**src/rtl/grf_scoreboard_if.sv**
```systemverilog
// Bundle of the scoreboarded register file's issue, write-back and read-port signals.
// The master side drives issue/write-back/read addresses; the slave side is the register file.
interface grf_scoreboard_if #(
  parameter int DATA_W = 32
);
  logic              issue_en;
  logic [4:0]        issue_rw;
  logic              we;
  logic [4:0]        wb_rw;
  logic [DATA_W-1:0] wb_data;
  logic [4:0]        ra1;
  logic [4:0]        ra2;
  logic [DATA_W-1:0] rd1;
  logic [DATA_W-1:0] rd2;
  logic              busy1;
  logic              busy2;
  logic              err_ovf;
  logic              err_unf;

  modport master (
    output issue_en, issue_rw, we, wb_rw, wb_data, ra1, ra2,
    input  rd1, rd2, busy1, busy2, err_ovf, err_unf
  );

  modport slave (
    input  issue_en, issue_rw, we, wb_rw, wb_data, ra1, ra2,
    output rd1, rd2, busy1, busy2, err_ovf, err_unf
  );
endinterface

```
**src/rtl/grf_scoreboard.sv**
```systemverilog
// MIPS general register file with per-register pending-write counters, write-through
// read bypass and busy flags for the hazard unit. Register 0 has no storage.
module grf_scoreboard #(
  parameter int DATA_W = 32,
  parameter int CNT_W  = 2
) (
  input  logic              clk,
  input  logic              reset,
  grf_scoreboard_if.slave   bus
);

  localparam logic [CNT_W-1:0] CNT_MAX = {CNT_W{1'b1}};
  localparam logic [CNT_W-1:0] CNT_ONE = CNT_W'(1);

  logic [DATA_W-1:0] r_regs    [1:31];
  logic [CNT_W-1:0]  r_cnt     [1:31];
  logic              r_err_ovf;
  logic              r_err_unf;

  logic [CNT_W-1:0]  w_cnt_nxt [1:31];
  logic              w_inc     [1:31];
  logic              w_dec     [1:31];
  logic              w_ovf;
  logic              w_unf;

  logic [DATA_W-1:0] w_rd1, w_rd2;
  logic              w_busy1, w_busy2;
  logic              w_hit1, w_hit2;
  logic [CNT_W-1:0]  w_cnt1, w_cnt2;

  // Counter next-state: a simultaneous issue and retire on one register cancel out.
  always_comb begin
    // NOTE: every variable gets a default before any branch so no latch is inferred.
    w_ovf = 1'b0;
    w_unf = 1'b0;
    for (int r = 1; r < 32; r++) begin
      w_inc[r]     = bus.issue_en && (bus.issue_rw == 5'(r));
      w_dec[r]     = bus.we && (bus.wb_rw == 5'(r));
      w_cnt_nxt[r] = r_cnt[r];
      if (w_inc[r] && !w_dec[r]) begin
        if (r_cnt[r] == CNT_MAX) w_ovf = 1'b1;
        else                     w_cnt_nxt[r] = r_cnt[r] + CNT_ONE;
      end else if (w_dec[r] && !w_inc[r]) begin
        if (r_cnt[r] == '0) w_unf = 1'b1;
        else                w_cnt_nxt[r] = r_cnt[r] - CNT_ONE;
      end
    end
  end

  always_ff @(posedge clk) begin
    // NOTE: sequential state uses non-blocking assignments only, so every flop sees pre-edge values.
    if (!reset) begin
      // NOTE: the data array is cleared on reset because architectural registers must read 0 afterwards.
      for (int r = 1; r < 32; r++) begin
        r_regs[r] <= '0;
        r_cnt[r]  <= '0;
      end
      r_err_ovf <= 1'b0;
      r_err_unf <= 1'b0;
    end else begin
      if (bus.we && (bus.wb_rw != 5'd0)) r_regs[bus.wb_rw] <= bus.wb_data;
      for (int r = 1; r < 32; r++) r_cnt[r] <= w_cnt_nxt[r];
      if (w_ovf) r_err_ovf <= 1'b1;
      if (w_unf) r_err_unf <= 1'b1;
    end
  end

  // Read ports: a write-back in flight this cycle is forwarded and also retires one pending mark.
  always_comb begin
    w_rd1   = '0;
    w_rd2   = '0;
    w_hit1  = 1'b0;
    w_hit2  = 1'b0;
    w_cnt1  = '0;
    w_cnt2  = '0;
    w_busy1 = 1'b0;
    w_busy2 = 1'b0;
    if (bus.ra1 != 5'd0) begin
      w_hit1  = bus.we && (bus.wb_rw == bus.ra1);
      w_cnt1  = r_cnt[bus.ra1];
      w_rd1   = w_hit1 ? bus.wb_data : r_regs[bus.ra1];
      w_busy1 = (w_cnt1 != '0) && !((w_cnt1 == CNT_ONE) && w_hit1);
    end
    if (bus.ra2 != 5'd0) begin
      w_hit2  = bus.we && (bus.wb_rw == bus.ra2);
      w_cnt2  = r_cnt[bus.ra2];
      w_rd2   = w_hit2 ? bus.wb_data : r_regs[bus.ra2];
      w_busy2 = (w_cnt2 != '0) && !((w_cnt2 == CNT_ONE) && w_hit2);
    end
  end

  assign bus.rd1     = w_rd1;
  assign bus.rd2     = w_rd2;
  assign bus.busy1   = w_busy1;
  assign bus.busy2   = w_busy2;
  assign bus.err_ovf = r_err_ovf;
  assign bus.err_unf = r_err_unf;

endmodule

```
**src/flat_wrapper.sv**
```systemverilog
// flat-port wrapper written by rule: the top's interface ports become plain ports
module grf_scoreboard_flat 
#(
  parameter int DATA_W = 32,
  parameter int CNT_W  = 2
)
  (clk, reset, bus_issue_en, bus_issue_rw, bus_we, bus_wb_rw, bus_wb_data, bus_ra1, bus_ra2, bus_rd1, bus_rd2, bus_busy1, bus_busy2, bus_err_ovf, bus_err_unf);
  grf_scoreboard_if #(.DATA_W(DATA_W)) bus_i ();
  input  logic clk;
  input  logic reset;
  input wire logic [$bits(bus_i.issue_en)-1:0] bus_issue_en;
  input wire logic [$bits(bus_i.issue_rw)-1:0] bus_issue_rw;
  input wire logic [$bits(bus_i.we)-1:0] bus_we;
  input wire logic [$bits(bus_i.wb_rw)-1:0] bus_wb_rw;
  input wire logic [$bits(bus_i.wb_data)-1:0] bus_wb_data;
  input wire logic [$bits(bus_i.ra1)-1:0] bus_ra1;
  input wire logic [$bits(bus_i.ra2)-1:0] bus_ra2;
  output wire logic [$bits(bus_i.rd1)-1:0] bus_rd1;
  output wire logic [$bits(bus_i.rd2)-1:0] bus_rd2;
  output wire logic [$bits(bus_i.busy1)-1:0] bus_busy1;
  output wire logic [$bits(bus_i.busy2)-1:0] bus_busy2;
  output wire logic [$bits(bus_i.err_ovf)-1:0] bus_err_ovf;
  output wire logic [$bits(bus_i.err_unf)-1:0] bus_err_unf;
  assign bus_i.issue_en = bus_issue_en;
  assign bus_i.issue_rw = bus_issue_rw;
  assign bus_i.we = bus_we;
  assign bus_i.wb_rw = bus_wb_rw;
  assign bus_i.wb_data = bus_wb_data;
  assign bus_i.ra1 = bus_ra1;
  assign bus_i.ra2 = bus_ra2;
  assign bus_rd1 = bus_i.rd1;
  assign bus_rd2 = bus_i.rd2;
  assign bus_busy1 = bus_i.busy1;
  assign bus_busy2 = bus_i.busy2;
  assign bus_err_ovf = bus_i.err_ovf;
  assign bus_err_unf = bus_i.err_unf;
  grf_scoreboard #(.DATA_W(DATA_W), .CNT_W(CNT_W)) u_core (.clk(clk), .reset(reset), .bus(bus_i));
endmodule
```
**config.mk**
```make
export PLATFORM = asap7
export DESIGN_NAME = grf_scoreboard_flat
export DESIGN_NICKNAME = d
export VERILOG_FILES = /design/src/rtl/grf_scoreboard_if.sv /design/src/rtl/grf_scoreboard.sv /design/src/flat_wrapper.sv
export SDC_FILE = /design/constraint.sdc
export NUM_CORES = 2
export LEC_CHECK = 0
export BUFFER_PORTS_ARGS = -buffer_cell BUFx2_ASAP7_75t_R
export CORE_AREA = 1.5 1.5 42.3 42.5
export CORNER = TC
export DETAILED_ROUTE_END_ITERATION = 6
export DIE_AREA = 0 0 43.8 44
export PLACE_DENSITY = 0.78
export REMOVE_ABC_BUFFERS = 1
export SETUP_SLACK_MARGIN = 50.0
export SYNTH_ARGS = -nofsm -noshare
export SYNTH_HDL_FRONTEND = slang
export SYNTH_SLANG_ARGS = --single-unit
```
**constraint.sdc**
```tcl
# times in ps, capacitances in fF
create_clock -name clk -period 440 [get_ports clk]
set_input_delay 88 -clock clk [delete_from_list [all_inputs] [get_ports clk]]
set_output_delay 88 -clock clk [all_outputs]
set_load 2 [all_outputs]
```
======== Yosys cells after proc, flatten, opt, wreduce, memory -nomap -nowiden ========
Memories as Yosys holds them, arrays and structs flattened.
Index checks and enable logic that the tools add are counted.
word-level totals
  memories ................................ 2
  output and inout bits ................... 68
  register bits ........................... 2
  ROM bits ................................ 0
  bits in latches ......................... 0
  bits of input ports ..................... 56
  RAM bits ................................ 1054
memory list
  name           depth  bits a word  rd ports  clocked after memory_dff  wr ports  line                  source
  u_core.r_regs  31     32           2         0                         31        grf_scoreboard.sv:15  logic [DATA_W-1:0] r_regs [1:31];
  u_core.r_cnt   31     2            33        0                         31        grf_scoreboard.sv:16  logic [CNT_W-1:0] r_cnt [1:31];
operators by class
  equality and inequality tests ........... 97
  bitwise gates (word level) .............. 31
  reduce and logical (&&, ||, !) cells .... 232
  multiplexer cells ....................... 324
  shift operators ......................... 0
  magnitude comparators ................... 0
  add/sub/neg operators ................... 62
  $mul .................................... 0
  div/mod/pow operators ................... 0
operator list
  kind                                                  number
  two-way mux 2 bit                                     155
  two-way mux 1 bit                                     163
  equality test 5 bit (second input constant)           32
  two-way mux 32 bit                                    5
  logical AND 1 bit                                     131
  equality test 5 x 4 -> 1 bit (second input constant)  16
  zero test 1 bit                                       64
  adder 2 x 1 -> 2 bit (second input constant)          31
  equality test 2 bit (second input constant)           31
  zero test 2 bit                                       31
  subtractor 2 x 1 -> 2 bit (second input constant)     31
  equality test 5 x 3 -> 1 bit (second input constant)  8
  OR reduction 32 bit                                   1
  bitwise OR 1 bit                                      31
  equality test 5 x 2 -> 1 bit (second input constant)  4
  nonzero test 5 bit                                    3
  equality test 5 x 1 -> 1 bit (second input constant)  2
  equality test 5 bit                                   2
  two-way mux 5 bit                                     1
  equality test 2 x 1 -> 1 bit (second input constant)  2
  nonzero test 2 bit                                    2

======== Logic depth before layout (Yosys ltp) ========
  depth in word-level cells ............... 96
  gate-level depth with buffers ........... 11

======== Least setup slack after synthesis ========
Ideal clock, no wire load.
  kind .................................... input -> output
  start ................................... input port bus_ra1[0]
  end ..................................... output port bus_rd1[12]
  stages .................................. 9
  setup slack ............................. -20.9 ps
  arrival time ............................ 372.9 ps
  required time ........................... 352.0 ps
  path through ............................ BUFx3 BUFx3 BUFx3 BUFx2 OA211x2 OR4x1 OA211x2 OR3x1 OA211x2
on the way
  cells in the longest elaborated chain, start to end .. 4
RTL lines
  item                                                               line                  source
  start: declaration                                                 flat_wrapper.sv:16    input wire logic [$bits(bus_i.ra1)-1:0] bus_ra1;
  branches (longest 3 deep; another with memory read (31 x 32 bit))  --
  two-way mux 32 bit (*)                                             grf_scoreboard.sv:78  if (bus.ra1 != 5'd0) begin
  end: declaration                                                   flat_wrapper.sv:18    output wire logic [$bits(bus_i.rd1)-1:0] bus_rd1;
Every way passes the cells marked *.

======== Final worst setup path ========
  start ................................... input port bus_ra1[1]
  end ..................................... output port bus_rd1[15]
The elaborated chain is that of the path after synthesis.

==> results.tsv <==
metric	value	unit
status	complete, but fails checks	
violated checks	max-slew violations, negative setup slack	
total power	6.33	mW
first-pass iteration count of the detailed router	6	
Hold WC Path Type	input pin to flip-flop	
Initial Util	56.8	%
Setup TNS Final	-4535	ps
row count	151	
Leak Pwr	1110	nW
Pwr Density	6020	nW/µm²
CTS Buf Count	58	
antenna-violating nets left	0	
switch share	27.8	%
Post-Place Setup Slack	-95.6	ps
hpwl dp	23400	µm
Worst Setup Start Kind	input pin	
WL M3	15900	µm
Routed WL	35400	µm
largest net degree at the start of global routing	135	
Least-Margin Pin Slew	371	ps
max incr delay on CP	59	ps
DRT iter0 DRCs	3345	
CP arrival	450	ps
ys flop type	DFFHQNx1	
H-tree Lvls	2	
Die H	44	µm
clock share of power	35.9	%
Root Driver	BUFx8	
sequential fraction of the synthesis area	32.6	%
All-Layer GR Usage	20.5	%
crit path cell chain	BUFx4 -> INVx8 -> AND2x4 -> BUFx12f -> OA211x2 -> OR4x1 -> OA211x2 -> OR3x1 -> OA211x2 -> BUFx6f	
Area growth syn-to-layout	11.5	%
final setup fails	67	
final worst setup slack	-97.5	ps
Slew HR	-16.0	%
WP data required	352	ps
DRC Markers	0	
crit path kind	input pin to primary output	
NetSw	1.76	mW
VDD IR-drop max	4100	µV
via count	89028	
Syn. warnings	3	
WL/cell	3.88	µm
Die Width	43.8	µm
sequential share of power	45.6	%
DR WL M4	8170	µm
share of cells above drive strength 1	30.6	%
Final min period	538	ps
syn avg cell area	0.112	µm²
mapped cell area	944	µm²
Hold Crit Depth	2	
NumNets Final	8751	
FFs w/ async S/R, synth	0	%
diode count	0	
CP max-delay cell	OA211x2	
clock transition at the registers of the reported paths	19	ps
combinational share of power	18.6	%
R2R depth	28	
Hold Violations, Final	0	
hold slack	6.43	ps
vias in the first global route	73448	
crit end category	primary output	
die area	1930	µm²
fmax	1860	MHz
unrepaired setup endpoints after global routing	true	
Buffers on Ports	123	
Post-Synthesis Cells	8453	
vias per cell	9.76	
wire length on M2	8790	µm
later-pin clock latency in the skew report	124	ps
TritonCTS clock tree	built	
Int Pwr	4.57	mW
GP Congestion	0.674	
fill count	8457	
I/O pins	124	
#FFs+latches synth	1056	
Slew Viols, Final	75	
CTS Sinks	1056	
Crit path top cell by count	OA211x2	
gr ovfl total	0	
CTS Buffer Depth	3	
Max Cap Viol	0	
Clock Skew	12.6	ps
global-route wire length before repair	47700	µm
Yosys cell types	44	
final worst-path cycle share	122	%
CORE AREA	1660	µm²
CP Max Fanout	26	
==> per-layer routing <==
| metal | global-route usage, % | share of wire [%] |
|---|---|---|
| M6 | 0.243 | 0.67 |
| M4 | 10.5 | 23 |
| M2 | 43.1 | 25 |
| M3 | 39.6 | 45 |
| M5 | 7.52 | 6.3 |
| M7 | 0.199 | 0.14 |
==> power by group through the flow <==
stage	Clock, mW	Sequential [mW]	Combinational, mW
3_5_place_dp	0	2.99	1.01
4_1_cts	2.23	2.89	1.10
6_report	2.27	2.88	1.18
3_3_place_gp	0	2.99	1.00
2_1_floorplan	0	2.99	0.478
5_1_grt	2.31	2.88	1.19
==> critical path, delay by kind of cell <==
family                 cells  cell delay (ps)
and+or+nand+nor            3               99
buffers and inverters      4               88
AOI/OAI and AO/OA          3              140
==> flip-flops by register name, indices dropped and copies added, names as in the netlist <==
| name | flops |
|---|---|
| u_core.r_regs | 992 |
| u_core.r_cnt | 62 |
| u_core.bus.err_ovf | 1 |
| u_core.bus.err_unf | 1 |
==> layout make-up <==
cell class	count	area, µm²	area share, %
Multi-Input combinational cell	5442	526	50.0
Sequential cell	1056	308	29.3
Timing Repair Buffer	1048	132	12.6
Inverter	1089	48.2	4.59
Clock buffer	88	23.7	2.25
Tap cell	378	11.0	1.05
Clock inverter	21	2.90	0.276
==> synthesized netlist by cell type, drive strengths merged, types with 12 or more instances <==
cell	instances	area (µm²)
OA33	30	4.37
AO21	1350	119
BUF	866	63.7
NOR2	146	12.8
DFFHQN	1056	308
AO221	40	5.83
OR2	51	4.46
OA21	216	22.0
NAND2	899	79.1
AND2	129	11.3
OA211	956	112
AO33	22	3.21
AO22	12	1.57
AO32	23	2.68
OR4	156	15.9
AOI21	32	3.73
AND3	1114	97.5
OR3	148	12.9
OAI21	15	1.75
AND4	25	2.55
INV	1089	47.7
==> cells in the final DEF (no fill, tap or decap), types with 99 or more instances in the layout <==
cell type / count
AND2x2: 118
AND3x1: 1111
AO21x1: 1315
BUFx12f: 99
BUFx3: 514
BUFx6f: 306
DFFHQNx1: 1053
INVx1: 1080
NAND2x1: 888
NOR2x1: 144
OA211x2: 956
OA21x2: 216
OR3x1: 147
OR4x1: 155
==> logic make-up after synthesis <==
family	synth area share (%)
AOI/OAI and AO/OA	29.9
xor gates and xnor gates	0.170
buffers and inverters	11.8
DFF	32.6
and+or+nand+nor	25.5
==> through the flow <==
stage          util, %  instances  cell area (µm²)
2_1_floorplan        -       7587              880
3_3_place_gp      58.8       8777              978
4_1_cts           62.3       9030             1030
5_1_grt           63.3       9122             1050
6_report          63.3       9122             1050
3_5_place_dp      58.8       8777              978
==> timing repair <==
action,in CTS,in global routing
endpoints found under the setup margin,66,67
gates cloned,20,20
hold buffers,1,0
pin swaps,201,168
setup buffers,123,72
resized for setup,338,149
hold endpoints to repair,2,0
==> path summary, 6_finish.rpt <==
check	from	slack, ps	to
worst max-delay path	bus_ra1[1]	-98	bus_rd1[15]
worst min-delay path	bus_wb_data[28]	6	u_core.r_regs[15][28]
worst max register to register	u_core.r_regs[1][24]	-74	u_core.r_regs[1][24]
worst min register to register	u_core.r_cnt[30][1]	76	u_core.r_cnt[30][1]
(Power assumes the default switching activity.)
